Note: the PDK is modified. The flow below ran on IHP SG13G2 with a modified .lib file, in which the cells' delays, pin capacitances and power were randomly rescaled. The results are therefore not those of the original IHP SG13G2. The other PDK files (.lef, .gds, wire RC) are unchanged.

==> src/rtl/keypad_display_scan_if.sv <==
// Link between the keypad encoder and the display scanner.
// The encoder side drives the entry state, and the display side drives the LED pins.
interface keypad_display_scan_if;
    logic [11:0] binary;
    logic [1:0]  times;
    logic [4:0]  tries;
    logic [7:0]  seg;
    logic [3:0]  dig_sel;

    modport master (output binary, times, tries, input seg, dig_sel);
    modport slave  (input binary, times, tries, output seg, dig_sel);
endinterface

==> src/rtl/keypad_display_scan.sv <==
// Four-digit multiplexed 7-segment driver for the password-lock keypad.
// Snapshots the entry state once per frame, blanks between digits and blinks during lockout.
module keypad_display_scan #(
    parameter int SCAN_DIV       = 50000,
    parameter int BLANK_CYC      = 500,
    parameter int BLINK_DIV      = 12500000,
    parameter int LOCK_TRIES     = 6,
    parameter int SEG_ACTIVE_LOW = 1,
    parameter int DIG_ACTIVE_LOW = 1
) (
    input  logic clk,
    input  logic rst_n,
    keypad_display_scan_if.slave disp
);

    localparam int SCAN_W  = (SCAN_DIV > 1)  ? $clog2(SCAN_DIV)  : 1;
    localparam int BLINK_W = (BLINK_DIV > 1) ? $clog2(BLINK_DIV) : 1;

    localparam logic [SCAN_W-1:0]  SCAN_LAST  = SCAN_W'(SCAN_DIV - 1);
    localparam logic [SCAN_W-1:0]  BLANK_LIM  = SCAN_W'(BLANK_CYC);
    localparam logic [BLINK_W-1:0] BLINK_LAST = BLINK_W'(BLINK_DIV - 1);
    localparam logic [4:0]         LOCK_LIM   = 5'(LOCK_TRIES);
    localparam logic [7:0]         SEG_OFF    = (SEG_ACTIVE_LOW != 0) ? 8'hFF : 8'h00;
    localparam logic [3:0]         DIG_OFF    = (DIG_ACTIVE_LOW != 0) ? 4'hF : 4'h0;
    localparam logic [11:0]        PASS_CODE  = 12'hBCC;

    logic [SCAN_W-1:0]  scanCnt_q,  scanCnt_d;
    logic [1:0]         idx_q,      idx_d;
    logic [BLINK_W-1:0] blinkCnt_q, blinkCnt_d;
    logic               blinkOn_q,  blinkOn_d;
    logic [11:0]        sBin_q,     sBin_d;
    logic [1:0]         sTimes_q,   sTimes_d;
    logic [4:0]         sTries_q,   sTries_d;
    logic [7:0]         seg_q,      seg_d;
    logic [3:0]         digSel_q,   digSel_d;

    logic       scanWrap;
    logic       locked;
    logic       isPass;
    logic [7:0] segAct;
    logic [3:0] digAct;

    // Active-high glyph codes {dp,g,f,e,d,c,b,a}; A..E are the P/A/S/-/E letters.
    function automatic logic [7:0] glyph(input logic [3:0] code);
        logic [7:0] g;
        case (code)
            4'h0:    g = 8'h3F;
            4'h1:    g = 8'h06;
            4'h2:    g = 8'h5B;
            4'h3:    g = 8'h4F;
            4'h4:    g = 8'h66;
            4'h5:    g = 8'h6D;
            4'h6:    g = 8'h7D;
            4'h7:    g = 8'h07;
            4'h8:    g = 8'h7F;
            4'h9:    g = 8'h6F;
            4'hA:    g = 8'h73;
            4'hB:    g = 8'h77;
            4'hC:    g = 8'h6D;
            4'hD:    g = 8'h40;
            4'hE:    g = 8'h79;
            default: g = 8'h00;
        endcase
        return g;
    endfunction

    always_comb begin
        scanWrap   = (scanCnt_q == SCAN_LAST);
        scanCnt_d  = scanWrap ? '0 : scanCnt_q + 1'b1;
        idx_d      = scanWrap ? idx_q + 2'd1 : idx_q;

        sBin_d     = sBin_q;
        sTimes_d   = sTimes_q;
        sTries_d   = sTries_q;
        if (scanWrap && idx_q == 2'd3) begin
            sBin_d   = disp.binary;
            sTimes_d = disp.times;
            sTries_d = disp.tries;
        end

        // Lockout follows the snapshot, so leaving lockout also waits for a frame boundary.
        locked     = (sTries_q >= LOCK_LIM);
        blinkCnt_d = '0;
        blinkOn_d  = 1'b1;
        if (locked) begin
            if (blinkCnt_q == BLINK_LAST) begin
                blinkCnt_d = '0;
                blinkOn_d  = ~blinkOn_q;
            end else begin
                blinkCnt_d = blinkCnt_q + 1'b1;
                blinkOn_d  = blinkOn_q;
            end
        end
    end

    always_comb begin
        isPass = (sBin_q == PASS_CODE);
        segAct = 8'h00;
        case (idx_q)
            2'd0: segAct = glyph(sBin_q[3:0]);
            2'd1: segAct = glyph(sBin_q[7:4]);
            2'd2: segAct = glyph(sBin_q[11:8]);
            default: begin
                if (isPass)
                    segAct = glyph(4'hA);
                else if (sTries_q == 5'd0)
                    segAct = 8'h00;
                else if (sTries_q <= 5'd9)
                    segAct = glyph(sTries_q[3:0]);
                else
                    segAct = glyph(4'hE);
                segAct[7] = (sTimes_q == 2'd3) && !isPass;
            end
        endcase
        digAct = 4'b0001 << idx_q;

        if ((scanCnt_q < BLANK_LIM) || (locked && !blinkOn_q)) begin
            segAct = 8'h00;
            digAct = 4'h0;
        end

        seg_d    = (SEG_ACTIVE_LOW != 0) ? ~segAct : segAct;
        digSel_d = (DIG_ACTIVE_LOW != 0) ? ~digAct : digAct;
    end

    always_ff @(posedge clk or negedge rst_n) begin
        if (!rst_n) begin
            scanCnt_q  <= '0;
            idx_q      <= 2'd0;
            blinkCnt_q <= '0;
            blinkOn_q  <= 1'b1;
            sBin_q     <= 12'hFFF;
            sTimes_q   <= 2'd0;
            sTries_q   <= 5'd0;
            seg_q      <= SEG_OFF;
            digSel_q   <= DIG_OFF;
        end else begin
            scanCnt_q  <= scanCnt_d;
            idx_q      <= idx_d;
            blinkCnt_q <= blinkCnt_d;
            blinkOn_q  <= blinkOn_d;
            sBin_q     <= sBin_d;
            sTimes_q   <= sTimes_d;
            sTries_q   <= sTries_d;
            seg_q      <= seg_d;
            digSel_q   <= digSel_d;
        end
    end

    assign disp.seg     = seg_q;
    assign disp.dig_sel = digSel_q;

endmodule

==> src/flat_wrapper.sv <==
// flat-port wrapper written by rule: the top's interface ports become plain ports
module keypad_display_scan_flat 
#(
    parameter int SCAN_DIV       = 50000,
    parameter int BLANK_CYC      = 500,
    parameter int BLINK_DIV      = 12500000,
    parameter int LOCK_TRIES     = 6,
    parameter int SEG_ACTIVE_LOW = 1,
    parameter int DIG_ACTIVE_LOW = 1
)
  (clk, rst_n, disp_binary, disp_times, disp_tries, disp_seg, disp_dig_sel);
  keypad_display_scan_if disp_i ();
  input  logic clk;
  input  logic rst_n;
  input wire logic [$bits(disp_i.binary)-1:0] disp_binary;
  input wire logic [$bits(disp_i.times)-1:0] disp_times;
  input wire logic [$bits(disp_i.tries)-1:0] disp_tries;
  output wire logic [$bits(disp_i.seg)-1:0] disp_seg;
  output wire logic [$bits(disp_i.dig_sel)-1:0] disp_dig_sel;
  assign disp_i.binary = disp_binary;
  assign disp_i.times = disp_times;
  assign disp_i.tries = disp_tries;
  assign disp_seg = disp_i.seg;
  assign disp_dig_sel = disp_i.dig_sel;
  keypad_display_scan #(.SCAN_DIV(SCAN_DIV), .BLANK_CYC(BLANK_CYC), .BLINK_DIV(BLINK_DIV), .LOCK_TRIES(LOCK_TRIES), .SEG_ACTIVE_LOW(SEG_ACTIVE_LOW), .DIG_ACTIVE_LOW(DIG_ACTIVE_LOW)) u_core (.clk(clk), .rst_n(rst_n), .disp(disp_i));
endmodule
==> config.mk <==
export PLATFORM = ihp-sg13g2
export DESIGN_NAME = keypad_display_scan_flat
export DESIGN_NICKNAME = d
export VERILOG_FILES = /design/src/rtl/keypad_display_scan_if.sv /design/src/rtl/keypad_display_scan.sv /design/src/flat_wrapper.sv
export SDC_FILE = /design/constraint.sdc
export NUM_CORES = 1
export LEC_CHECK = 0
export ABC_AREA = 0
export BUFFER_PORTS_ARGS = -buffer_cell sg13g2_buf_4
export CELL_PAD_IN_SITES_DETAIL_PLACEMENT = 1
export CELL_PAD_IN_SITES_GLOBAL_PLACEMENT = 1
export CORE_MARGIN = 17
export CORE_UTILIZATION = 45
export CTS_BUF_LIST = sg13g2_buf_4
export CTS_CLUSTER_SIZE = 6
export DETAILED_ROUTE_END_ITERATION = 10
export GPL_ROUTABILITY_DRIVEN = 1
export LIB_FILES = /design/modified/sg13g2_stdcell_typ_1p20V_25C.lib
export PLACE_DENSITY_LB_ADDON = 0.1
export SYNTH_ARGS = -nofsm -noshare
export SYNTH_HDL_FRONTEND = slang
export SYNTH_SLANG_ARGS = --single-unit
==> constraint.sdc <==
create_clock -name clk -period 1.7 [get_ports clk]
set_clock_uncertainty 0.15 [all_clocks]
set_input_delay 0 -clock clk [delete_from_list [all_inputs] [get_ports clk]]
set_output_delay 0 -clock clk [all_outputs]
set_load 0.1 [all_outputs]
==> ihp-sg13g2_excerpts/config.mk <==
# Some lines of ihp-sg13g2/config.mk
# The design's config.mk overrides what is set with ?=.
export DONT_USE_CELLS += \
sg13g2_lgcp_1 \
sg13g2_sighold \
sg13g2_slgcp_1 \
sg13g2_dfrbp_2
export MIN_ROUTING_LAYER    ?= Metal2
export MAX_ROUTING_LAYER    ?= Metal5
==> ihp-sg13g2_excerpts/tech.lef <==
# Some lines of ihp-sg13g2/lef/sg13g2_tech.lef
LAYER Metal2
  TYPE ROUTING ;
  DIRECTION VERTICAL ;
  PITCH 0.48 ;
  WIDTH 0.20 ;
END Metal2
LAYER Metal3
  TYPE ROUTING ;
  DIRECTION HORIZONTAL ;
  PITCH 0.42 ;
  WIDTH 0.20 ;
END Metal3
LAYER Metal4
  TYPE ROUTING ;
  DIRECTION VERTICAL ;
  PITCH 0.48 ;
  WIDTH 0.20 ;
END Metal4
LAYER Metal5
  TYPE ROUTING ;
  DIRECTION HORIZONTAL ;
  PITCH 0.42 ;
  WIDTH 0.20 ;
END Metal5
# Some lines of ihp-sg13g2/lef/sg13g2_stdcell.lef
SITE CoreSite
  CLASS CORE ;
  SIZE 0.48 BY 3.78 ;
END CoreSite
==> ihp-sg13g2_excerpts/setRC.tcl <==
# Some lines of ihp-sg13g2/setRC.tcl
# Resistance in kohm and capacitance in pF, per um of wire. Final timing uses extracted values instead.
set_layer_rc -layer Metal2 -resistance 2.53519E-03 -capacitance 1.69121E-04
set_layer_rc -layer Metal3 -resistance 1.54329E-03 -capacitance 1.82832E-04
set_layer_rc -layer Metal4 -resistance 6.31424E-04 -capacitance 1.66454E-04
set_layer_rc -layer Metal5 -resistance 6.84051E-04 -capacitance 8.57431E-05
set_wire_rc -signal -resistance 2.07259E-03 -capacitance 1.73072E-04
set_wire_rc -clock -resistance 2.48603E-03 -capacitance 1.44812E-04
==> ihp-sg13g2_excerpts/modified/cells.lib <==
/* modified .lib (not the original values) */
/* Excerpt of the modified library that the flow read. It holds, for a selection of cell families,
   the type with the most total area after synthesis. It also covers part of the worst setup path
   after synthesis. Some of that path's arcs have their delay table, with only the index points near
   the path's slews and loads. Of an arc's conditions, only those that set its delay on the path are
   kept. The other tables are samples, cut to their first index points. Everything else is left out.
   */
/* /design/modified/sg13g2_stdcell_typ_1p20V_25C.lib (modified) */
library (sg13g2_stdcell_typ_1p20V_25C) {
  delay_model : table_lookup;
  capacitive_load_unit (1,pf);
  leakage_power_unit : "1pW";
  time_unit : "1ns";
  voltage_unit : "1V";
  nom_voltage : 1.2;
  power_lut_template (POWER_7x7ds1) {
    variable_1 : input_transition_time;
    variable_2 : total_output_net_capacitance;
  }
  lu_table_template (TIMING_DELAY_7x7ds1) {
    variable_1 : input_net_transition;
    variable_2 : total_output_net_capacitance;
  }
  power_lut_template (passive_POWER_7x1ds1) {
    variable_1 : input_transition_time;
  }
  cell (sg13g2_a21oi_1) {
    area : 9.072;
    cell_leakage_power : 200.335;
    pin (Y) {
      direction : "output";
      function : "!((A1*A2)+B1)";
      max_capacitance : 0.3;
      timing () {
        related_pin : "A1";
        timing_sense : negative_unate;
        timing_type : combinational;
        cell_rise (TIMING_DELAY_7x7ds1) {
          index_1 ("0.0186, 0.0966");
          index_2 ("0.001, 0.0234, 0.039");
          values ( \
            "0.032368, 0.123305, 0.185428", \
            "0.050127, 0.145702, 0.208117" \
          );
        }
      }
    }
    pin (A1) {
      direction : "input";
      capacitance : 0.00319476;
      rise_capacitance : 0.00316508;
      fall_capacitance : 0.00322444;
    }
    pin (A2) {
      direction : "input";
      capacitance : 0.00323246;
      rise_capacitance : 0.00328157;
      fall_capacitance : 0.00318335;
    }
    pin (B1) {
      direction : "input";
      capacitance : 0.00305099;
      rise_capacitance : 0.00312573;
      fall_capacitance : 0.00297626;
    }
  }
  cell (sg13g2_and4_1) {
    area : 14.5152;
    cell_leakage_power : 200.52;
    pin (X) {
      direction : "output";
      function : "(A*B*C*D)";
      max_capacitance : 0.3;
      timing () {
        related_pin : "A";
        timing_sense : positive_unate;
        timing_type : combinational;
        cell_rise (TIMING_DELAY_7x7ds1) {
          index_1 ("0.0186, 0.0966");
          index_2 ("0.001, 0.0234, 0.039");
          values ( \
            "0.0887507, 0.153387, 0.18893", \
            "0.112211, 0.177382, 0.212862" \
          );
        }
      }
    }
    pin (A) {
      direction : "input";
      capacitance : 0.00255935;
      rise_capacitance : 0.00254491;
      fall_capacitance : 0.00257379;
    }
    pin (B) {
      direction : "input";
      capacitance : 0.00269545;
      rise_capacitance : 0.00273268;
      fall_capacitance : 0.00265821;
    }
    pin (C) {
      direction : "input";
      capacitance : 0.00269049;
      rise_capacitance : 0.00273777;
      fall_capacitance : 0.0026432;
    }
    pin (D) {
      direction : "input";
      capacitance : 0.00269908;
      rise_capacitance : 0.00275656;
      fall_capacitance : 0.00264159;
    }
  }
  cell (sg13g2_buf_1) {
    area : 7.2576;
    cell_leakage_power : 176.507;
    pin (X) {
      direction : "output";
      function : "A";
      max_capacitance : 0.3;
    }
    pin (A) {
      direction : "input";
      capacitance : 0.00239919;
      rise_capacitance : 0.00243029;
      fall_capacitance : 0.00236809;
    }
  }
  cell (sg13g2_buf_8) {
    area : 23.5872;
    pin (X) {
      direction : "output";
      function : "A";
      max_capacitance : 2.4;
      timing () {
        related_pin : "A";
        timing_sense : positive_unate;
        timing_type : combinational;
        cell_rise (TIMING_DELAY_7x7ds1) {
          index_1 ("0.174, 0.3294, 0.6408");
          index_2 ("0.001, 0.1872");
          values ( \
            "0.1029, 0.169003", \
            "0.133844, 0.20383", \
            "0.176509, 0.254808" \
          );
        }
      }
    }
    pin (A) {
      direction : "input";
      capacitance : 0.00907973;
      rise_capacitance : 0.00923138;
      fall_capacitance : 0.00892808;
    }
  }
  cell (sg13g2_dfrbpq_1) {
    area : 48.9888;
    cell_leakage_power : 745.353;
    pin (Q) {
      direction : "output";
      function : "IQ";
      max_capacitance : 0.3;
      timing () {
        related_pin : "CLK";
        timing_sense : non_unate;
        timing_type : rising_edge;
        cell_fall (TIMING_DELAY_7x7ds1) {
          index_1 ("0.0186, 0.0966");
          index_2 ("0.001, 0.0234");
          values ( \
            "0.120342, 0.163112", \
            "0.149677, 0.192545" \
          );
        }
      }
    }
    pin (CLK) {
      direction : "input";
      capacitance : 0.00337901;
      rise_capacitance : 0.00362261;
      fall_capacitance : 0.00309481;
      internal_power () {
        rise_power (passive_POWER_7x1ds1) {
          index_1 ("0.0186, 0.0966");
          values ( \
            "0.00905838, 0.00874161" \
          );
        }
      }
    }
    pin (D) {
      direction : "input";
      capacitance : 0.00173194;
      rise_capacitance : 0.00171963;
      fall_capacitance : 0.00174426;
    }
    pin (RESET_B) {
      direction : "input";
      capacitance : 0.00620573;
      rise_capacitance : 0.00621784;
      fall_capacitance : 0.00619562;
    }
    ff (IQ,IQN) {
      clear : "RESET_B'";
      clocked_on : "CLK";
      next_state : "D";
    }
  }
  cell (sg13g2_inv_1) {
    area : 5.4432;
    cell_leakage_power : 112.146;
    pin (Y) {
      direction : "output";
      function : "!(A)";
      max_capacitance : 0.3;
      timing () {
        related_pin : "A";
        timing_sense : negative_unate;
        timing_type : combinational;
        cell_rise (TIMING_DELAY_7x7ds1) {
          index_1 ("0.0186, 0.0966, 0.174");
          index_2 ("0.001, 0.0234");
          values ( \
            "0.013984, 0.0577299", \
            "0.0270867, 0.0866177", \
            "0.0336323, 0.1095" \
          );
        }
      }
    }
    pin (A) {
      direction : "input";
      capacitance : 0.00324022;
      rise_capacitance : 0.0032987;
      fall_capacitance : 0.00318175;
    }
  }
  cell (sg13g2_mux2_1) {
    area : 18.144;
    cell_leakage_power : 278.363;
    pin (X) {
      direction : "output";
      function : "(!S*A0)+(S*A1)";
      max_capacitance : 0.3;
      timing () {
        related_pin : "S";
        timing_sense : negative_unate;
        timing_type : combinational;
        when : "(A0 * !A1)";
        cell_fall (TIMING_DELAY_7x7ds1) {
          index_1 ("0.0186, 0.0966, 0.174");
          index_2 ("0.001, 0.0234");
          values ( \
            "0.0693035, 0.102342", \
            "0.085996, 0.118998", \
            "0.096633, 0.129577" \
          );
        }
      }
    }
    pin (A0) {
      direction : "input";
      capacitance : 0.00250249;
      rise_capacitance : 0.00254071;
      fall_capacitance : 0.00246427;
    }
    pin (A1) {
      direction : "input";
      capacitance : 0.00259615;
      rise_capacitance : 0.00263421;
      fall_capacitance : 0.00255809;
    }
    pin (S) {
      direction : "input";
      capacitance : 0.00454528;
      rise_capacitance : 0.00458693;
      fall_capacitance : 0.00450363;
    }
  }
  cell (sg13g2_nand2_1) {
    area : 7.2576;
    cell_leakage_power : 77.9958;
    pin (Y) {
      direction : "output";
      function : "!(A*B)";
      max_capacitance : 0.3;
      timing () {
        related_pin : "A";
        timing_sense : negative_unate;
        timing_type : combinational;
        cell_rise (TIMING_DELAY_7x7ds1) {
          index_1 ("0.0186, 0.0966, 0.174");
          index_2 ("0.001, 0.0234");
          values ( \
            "0.0118134, 0.0451674", \
            "0.0227269, 0.0673468", \
            "0.0281732, 0.0849202" \
          );
        }
      }
    }
    pin (A) {
      direction : "input";
      capacitance : 0.00253962;
      rise_capacitance : 0.00257632;
      fall_capacitance : 0.00250291;
    }
    pin (B) {
      direction : "input";
      capacitance : 0.00262075;
      rise_capacitance : 0.00272451;
      fall_capacitance : 0.00251698;
    }
  }
  cell (sg13g2_nor2_1) {
    area : 7.2576;
    cell_leakage_power : 88.7281;
    pin (Y) {
      direction : "output";
      function : "!(A+B)";
      max_capacitance : 0.3;
      internal_power () {
        related_pin : "B";
        rise_power (POWER_7x7ds1) {
          index_1 ("0.0186, 0.0966");
          index_2 ("0.001, 0.0234");
          values ( \
            "0.00169615, 0.0020134", \
            "0.00163281, 0.00182107" \
          );
        }
      }
    }
    pin (A) {
      direction : "input";
      capacitance : 0.00364882;
      rise_capacitance : 0.00361462;
      fall_capacitance : 0.00368302;
    }
    pin (B) {
      direction : "input";
      capacitance : 0.00350287;
      rise_capacitance : 0.00359132;
      fall_capacitance : 0.00341441;
    }
  }
  cell (sg13g2_nor4_2) {
    area : 21.7728;
    pin (Y) {
      direction : "output";
      function : "!(A+B+C+D)";
      max_capacitance : 0.6;
      timing () {
        related_pin : "D";
        timing_sense : negative_unate;
        timing_type : combinational;
        cell_rise (TIMING_DELAY_7x7ds1) {
          index_1 ("0.0186, 0.0966, 0.174");
          index_2 ("0.001, 0.0468");
          values ( \
            "0.0317556, 0.173356", \
            "0.044134, 0.186421", \
            "0.0532491, 0.200346" \
          );
        }
      }
    }
    pin (A) {
      direction : "input";
      capacitance : 0.00691066;
      rise_capacitance : 0.00683082;
      fall_capacitance : 0.00699048;
    }
    pin (B) {
      direction : "input";
      capacitance : 0.00686059;
      rise_capacitance : 0.00683977;
      fall_capacitance : 0.0068814;
    }
    pin (C) {
      direction : "input";
      capacitance : 0.00680647;
      rise_capacitance : 0.00684018;
      fall_capacitance : 0.00677276;
    }
    pin (D) {
      direction : "input";
      capacitance : 0.00664076;
      rise_capacitance : 0.00686242;
      fall_capacitance : 0.00641911;
    }
  }
  cell (sg13g2_o21ai_1) {
    area : 9.072;
    cell_leakage_power : 167.165;
    pin (Y) {
      direction : "output";
      function : "!((A1+A2)*B1)";
      max_capacitance : 0.3;
      timing () {
        related_pin : "A1";
        timing_sense : negative_unate;
        timing_type : combinational;
        cell_rise (TIMING_DELAY_7x7ds1) {
          index_1 ("0.0186, 0.0966, 0.174");
          index_2 ("0.001, 0.0234, 0.039");
          values ( \
            "0.0461206, 0.154303, 0.228379", \
            "0.0657903, 0.176662, 0.250934", \
            "0.07858, 0.195798, 0.270341" \
          );
        }
      }
    }
    pin (A1) {
      direction : "input";
      capacitance : 0.00364127;
      rise_capacitance : 0.00374131;
      fall_capacitance : 0.00354123;
    }
    pin (A2) {
      direction : "input";
      capacitance : 0.00360785;
      rise_capacitance : 0.00380974;
      fall_capacitance : 0.00340595;
    }
    pin (B1) {
      direction : "input";
      capacitance : 0.0034664;
      rise_capacitance : 0.00356359;
      fall_capacitance : 0.00336921;
    }
  }
  cell (sg13g2_or2_1) {
    area : 9.072;
    cell_leakage_power : 140.172;
    pin (X) {
      direction : "output";
      function : "(A+B)";
      max_capacitance : 0.3;
    }
    pin (A) {
      direction : "input";
      capacitance : 0.0025675;
      rise_capacitance : 0.00255767;
      fall_capacitance : 0.00257732;
    }
    pin (B) {
      direction : "input";
      capacitance : 0.002389;
      rise_capacitance : 0.00244292;
      fall_capacitance : 0.00233508;
    }
  }
  cell (sg13g2_or4_1) {
    area : 14.5152;
    pin (X) {
      direction : "output";
      function : "(A+B+C+D)";
      max_capacitance : 0.3;
      timing () {
        related_pin : "A";
        timing_sense : positive_unate;
        timing_type : combinational;
        cell_fall (TIMING_DELAY_7x7ds1) {
          index_1 ("0.0186, 0.0966");
          index_2 ("0.001, 0.0234, 0.039");
          values ( \
            "0.126701, 0.185839, 0.213761", \
            "0.144507, 0.20363, 0.232042" \
          );
        }
      }
      timing () {
        related_pin : "C";
        timing_sense : positive_unate;
        timing_type : combinational;
        cell_fall (TIMING_DELAY_7x7ds1) {
          index_1 ("0.0186, 0.0966");
          index_2 ("0.001, 0.0234, 0.039");
          values ( \
            "0.113042, 0.171956, 0.200377", \
            "0.130468, 0.189817, 0.218122" \
          );
        }
      }
    }
    pin (A) {
      direction : "input";
      capacitance : 0.00269136;
      rise_capacitance : 0.00270506;
      fall_capacitance : 0.00267767;
    }
    pin (B) {
      direction : "input";
      capacitance : 0.00259704;
      rise_capacitance : 0.00263354;
      fall_capacitance : 0.00256054;
    }
    pin (C) {
      direction : "input";
      capacitance : 0.00256297;
      rise_capacitance : 0.00261598;
      fall_capacitance : 0.00250996;
    }
    pin (D) {
      direction : "input";
      capacitance : 0.00247758;
      rise_capacitance : 0.00258603;
      fall_capacitance : 0.00236913;
    }
  }
  cell (sg13g2_xnor2_1) {
    area : 14.5152;
    cell_leakage_power : 177.238;
    pin (Y) {
      direction : "output";
      function : "!(A^B)";
      max_capacitance : 0.3;
      timing () {
        related_pin : "A";
        timing_sense : non_unate;
        timing_type : combinational;
        cell_rise (TIMING_DELAY_7x7ds1) {
          index_1 ("0.0186, 0.0966");
          index_2 ("0.001, 0.0234");
          values ( \
            "0.0271981, 0.0932075", \
            "0.0409689, 0.109291" \
          );
        }
      }
      internal_power () {
        related_pin : "B";
        rise_power (POWER_7x7ds1) {
          index_1 ("0.0186, 0.0966, 0.174");
          index_2 ("0.001, 0.0234");
          values ( \
            "0.0100229, 0.00998122", \
            "0.00959801, 0.00979665", \
            "0.00960504, 0.00981422" \
          );
        }
      }
    }
    pin (A) {
      direction : "input";
      capacitance : 0.00730833;
      rise_capacitance : 0.00735147;
      fall_capacitance : 0.00726518;
    }
    pin (B) {
      direction : "input";
      capacitance : 0.0066148;
      rise_capacitance : 0.00664249;
      fall_capacitance : 0.00658711;
    }
  }
}
# results with the modified .lib
Cells and area after synthesis, for the excerpt's cell types
Instances and area
  dfrbpq_1: number 74, area of all instances 3625.2 um^2
  nor2_1: number 59, area of all instances 428.2 um^2
  xnor2_1: number 25, area of all instances 362.9 um^2
  nand2_1: number 29, area of all instances 210.5 um^2
  o21ai_1: number 21, area of all instances 190.5 um^2
  a21oi_1: number 18, area of all instances 163.3 um^2
  buf_1: number 22, area of all instances 159.7 um^2
  inv_1: number 29, area of all instances 157.9 um^2
  mux2_1: number 7, area of all instances 127.0 um^2
  and4_1: number 8, area of all instances 116.1 um^2
  buf_8: number 3, area of all instances 70.8 um^2
  or2_1: number 7, area of all instances 63.5 um^2
  or4_1: number 2, area of all instances 29.0 um^2
  nor4_2: number 1, area of all instances 21.8 um^2
  other types (17): number 141, area of all instances 1576.6 um^2
  all cells: number 446, area of all instances 7302.9 um^2

Cell delays on the worst setup path before layout
Ideal clock, no wire load.
Start of the path
  path type: reg-to-reg
  clock arrival at the launching flip-flop: 0.0000 ns
Arcs
  dfrbpq_1: pins CLK -> Q, transitions rise -> fall, input transition 0.0000 ns, output load 0.0152 pF, cell delay 0.1405 ns, output arrival 0.1405 ns
  or4_1: pins A -> X, transitions fall -> fall, input transition 0.0431 ns, output load 0.0058 pF, cell delay 0.1450 ns, output arrival 0.2855 ns
  or4_1: pins C -> X, transitions fall -> fall, input transition 0.0347 ns, output load 0.0129 pF, cell delay 0.1480 ns, output arrival 0.4334 ns
  nor4_2: pins D -> Y, transitions fall -> rise, input transition 0.0501 ns, output load 0.0349 pF, cell delay 0.1417 ns, output arrival 0.5752 ns
  buf_8: pins A -> X, transitions rise -> rise, input transition 0.1782 ns, output load 0.0406 pF, cell delay 0.1178 ns, output arrival 0.6930 ns
  mux2_1: pins S -> X, transitions rise -> fall, input transition 0.0352 ns, output load 0.0017 pF, cell delay 0.0739 ns, output arrival 0.7669 ns
End of the path
  arrival: 0.7669 ns
  required time: 1.4591 ns
  setup slack: 0.6922 ns

# results with the modified .lib
==> impl_metrics.tcl <==
set metrics [dict create \
    grt-ovfl-total 0 \
    hold_viol_final 0 \
    die_area_mm2 0.0260 \
    regArea_mm2 0.00363 \
    fin_nets 543 \
    regToRegStartpoint "u_core.scanCnt_q[11]" \
    final_common_cell "dfrbpq_1" \
    antenna_left 0 \
    syn_to_final_growth_pct 14.3 \
    dpl.hpwl_mm 9.54 \
    ys.warnings.count 1 \
    cp.required_ns 1.70 \
    avgRoutedWirePerCell_um 23.9 \
    dp.cells 483 \
    dr.pass1.iters 5 \
    drt-initial-drc-count 87 \
    hold_path_class "primary input to register" \
    arrival_ns 1.20 \
    antenna_cells 0 \
    status "finished with violations" \
    die_w_um 161 \
    clock_latency_ns 0.25 \
    multi_input_area_mm2 0.00322 \
    mostFrequentLayoutCells "dfrbpq_1, nor2_1, buf_4" \
    crit_buf_inv 2 \
    clk_pin_slew_ns 0.04 \
    fmax_mhz 837 \
    remaining_drc_errors 0 \
    synth_area_mm2 0.00730 \
    finalMaxSlewViolations 0 \
    routed_via_density 6.10 \
    postSynthAreaPerCell_um2 16.4 \
    setup_tns_ns 0 \
    numCtsBuffers 17 \
    io_pins 33 \
    p_per_area_mw_per_mm2 344 \
    grt_setup_unrepaired "no" \
    antenna_found_initial 0 \
    grtUsageTotal_pct 6.92 \
    hold_start "disp_binary[0]" \
    row_count 33 \
    routabilityCongestion 0.474 \
    crit_family "simple AND/OR/NAND/NOR gates" \
    synth.net_count 467 \
    worst_setup_path_start_kind "register" \
    grt_pass1_wl_mm 21.2 \
    path_max_fanout 8 \
    cp_cell_sequence "or4_1, or4_1, nor4_2, buf_1, buf_1, nor2_1, a21oi_2" \
    final_cells 526 \
    cellLeakagePower_nw 475 \
    min_period_ns 1.19 \
    worst_slew_pin_slew_ns 0.237 \
    initial_core_util_pct 46.2 \
    crit_start "u_core.scanCnt_q[11]" \
    cts_resized 0 \
    cts_tree "built" \
    cts_setup_buffers 0 \
    coreArea_mm2 0.0158 \
    slowest_delay_ns 0.19 \
    end_kind "register" \
    grt_max_degree 17 \
    taps 0 \
    setup_viol 0 \
    fillCellCount 1045 \
    syn_inst 446 \
    cap_violations 0 \
    clock_path_buffers 2 \
    slowest_stage "buf_1" \
    vdd_drop_max_mv 4.67 \
    drt_wl_total_mm 12.6 \
    crit_type "register to register" \
    drv_fanout 1 \
    max_slew_margin_pct 90.5 \
    portBuffers 32 \
    yosys_register_bits 74 \
    drive_gt1_share_pct 12.5 \
    cts_sinks 74 \
    root_buffer "buf_4" \
    die_h_um 161 \
    fin_crit_sh_pct 70.3 \
    via_count 3209 \
    ys_seq_area_share_pct 49.6 \
    synth_cell_type_count 31 \
    violations "fanout limit" \
    grt_pass1_vias 3528 \
    htree_levels 4 \
]
[final timing paths]
path | end | slack (ns) | cells past startpoint
worst max-delay path | u_core.sBin_q[9] | 0.51 | 7
worst min-delay path | u_core.sBin_q[0] | 0.03 | 3
worst max register to register | u_core.sBin_q[9] | 0.51 | 7
worst min register to register | u_core.disp.seg[7] | 0.05 | 2
max in group asynchronous | u_core.sBin_q[10] | 0.76 | 5
min in group asynchronous | u_core.blinkCnt_q[11] | 0.10 | 2
[worst min-delay path: stages]
cell,delay (ns)
dlygate4sd3_1,0.30
buf_4,0.07
a21oi_2,0.03
[flip-flops by register name, indices dropped and copies added, names as in the netlist]
signal               count
u_core.blinkCnt_q       24
u_core.scanCnt_q        16
u_core.disp.seg          8
u_core.blinkOn_q         1
u_core.disp.dig_sel      4
u_core.sTimes_q          2
u_core.idx_q             2
u_core.sTries_q          5
u_core.sBin_q           12
[what timing repair did]
item / in CTS / in global routing
endpoints found under the setup margin: 0 / 0
hold buffers: 20 / 0
hold endpoints to repair: 37 / 0
[synth_stat cells]
| library cell | instances | area share (%) |
|---|---|---|
| dfrbpq_1 | 74 | 50 |
| nor2_1 | 59 | 5.9 |
| inv_1 | 29 | 2.2 |
| nand2_1 | 29 | 2.9 |
| xnor2_1 | 25 | 5.0 |
| buf_1 | 22 | 2.2 |
| o21ai_1 | 21 | 2.6 |
| a21oi_1 | 18 | 2.2 |
| nand2b_1 | 17 | 2.1 |
| nand3_1 | 16 | 2.0 |
| xor2_1 | 16 | 3.2 |
| nor2b_1 | 14 | 1.7 |
| a21oi_2 | 11 | 2.2 |
| a221oi_1 | 11 | 2.2 |
| nand4_1 | 11 | 1.6 |
| nor4_1 | 10 | 1.5 |
| nor3_1 | 9 | 1.1 |
| and4_1 | 8 | 1.6 |
| and2_1 | 7 | 0.87 |
| mux2_1 | 7 | 1.7 |
| or2_1 | 7 | 0.87 |
| buf_2 | 6 | 0.75 |
| a21o_1 | 4 | 0.70 |
| buf_8 | 3 | 0.97 |
| or3_1 | 3 | 0.52 |
| a22oi_1 | 2 | 0.30 |
| nor3_2 | 2 | 0.45 |
| or4_1 | 2 | 0.40 |
| and3_1 | 1 | 0.17 |
| buf_4 | 1 | 0.20 |
| nor4_2 | 1 | 0.30 |
[layer usage]
layer   up-vias  wire length, um  track usage (%)  share of wire (%)
Metal1     1710                -                -                  -
Metal2     1468             6540             16.8                 52
Metal3       31             5850             11.5                 47
Metal4        0              185                0                1.5
Metal5        -                0                0                  0
[cell families after synthesis]
family,synth area share (%)
xor gates and xnor gates,8.15
DFF,49.6
AOI/OAI and AO/OA,10.2
buffers and inverters,6.26
muxes,1.74
and+or+nand+nor,24.0
[where the power goes]
group          switching, W  internal, W  total [W]
Combinational     0.0000364    0.0000616  0.0000981
Sequential                0      0.00188    0.00188
Clock              0.000448     0.000453   0.000902
[stage by stage]
| step | cell area, um^2 | hold WS [ns] | util [%] | worst slack [ns] | total power [W] |
|---|---|---|---|---|---|
| floorplan | 7300 | -0.101 | - | 0.692 | 0.00190 |
| global placement | 7740 | -0.0385 | 49.0 | 0.543 | 0.00196 |
| detailed placement | 7740 | -0.0372 | 49.0 | 0.508 | 0.00196 |
| CTS | 8350 | 0.0164 | 52.8 | 0.490 | 0.00291 |
| global route | 8350 | 0.00671 | 52.8 | 0.427 | 0.00299 |
| finish | 8350 | 0.0318 | 52.8 | 0.505 | 0.00288 |
[area by class of cell]
type | instances | area share (%)
Timing Repair Buffer | 89 | 12.8
Clock buffer | 17 | 2.96
Sequential cell | 74 | 43.4
Inverter | 29 | 1.89
Clock inverter | 6 | 0.391
Multi-Input combinational cell | 311 | 38.6
(Power assumes the default switching activity.)
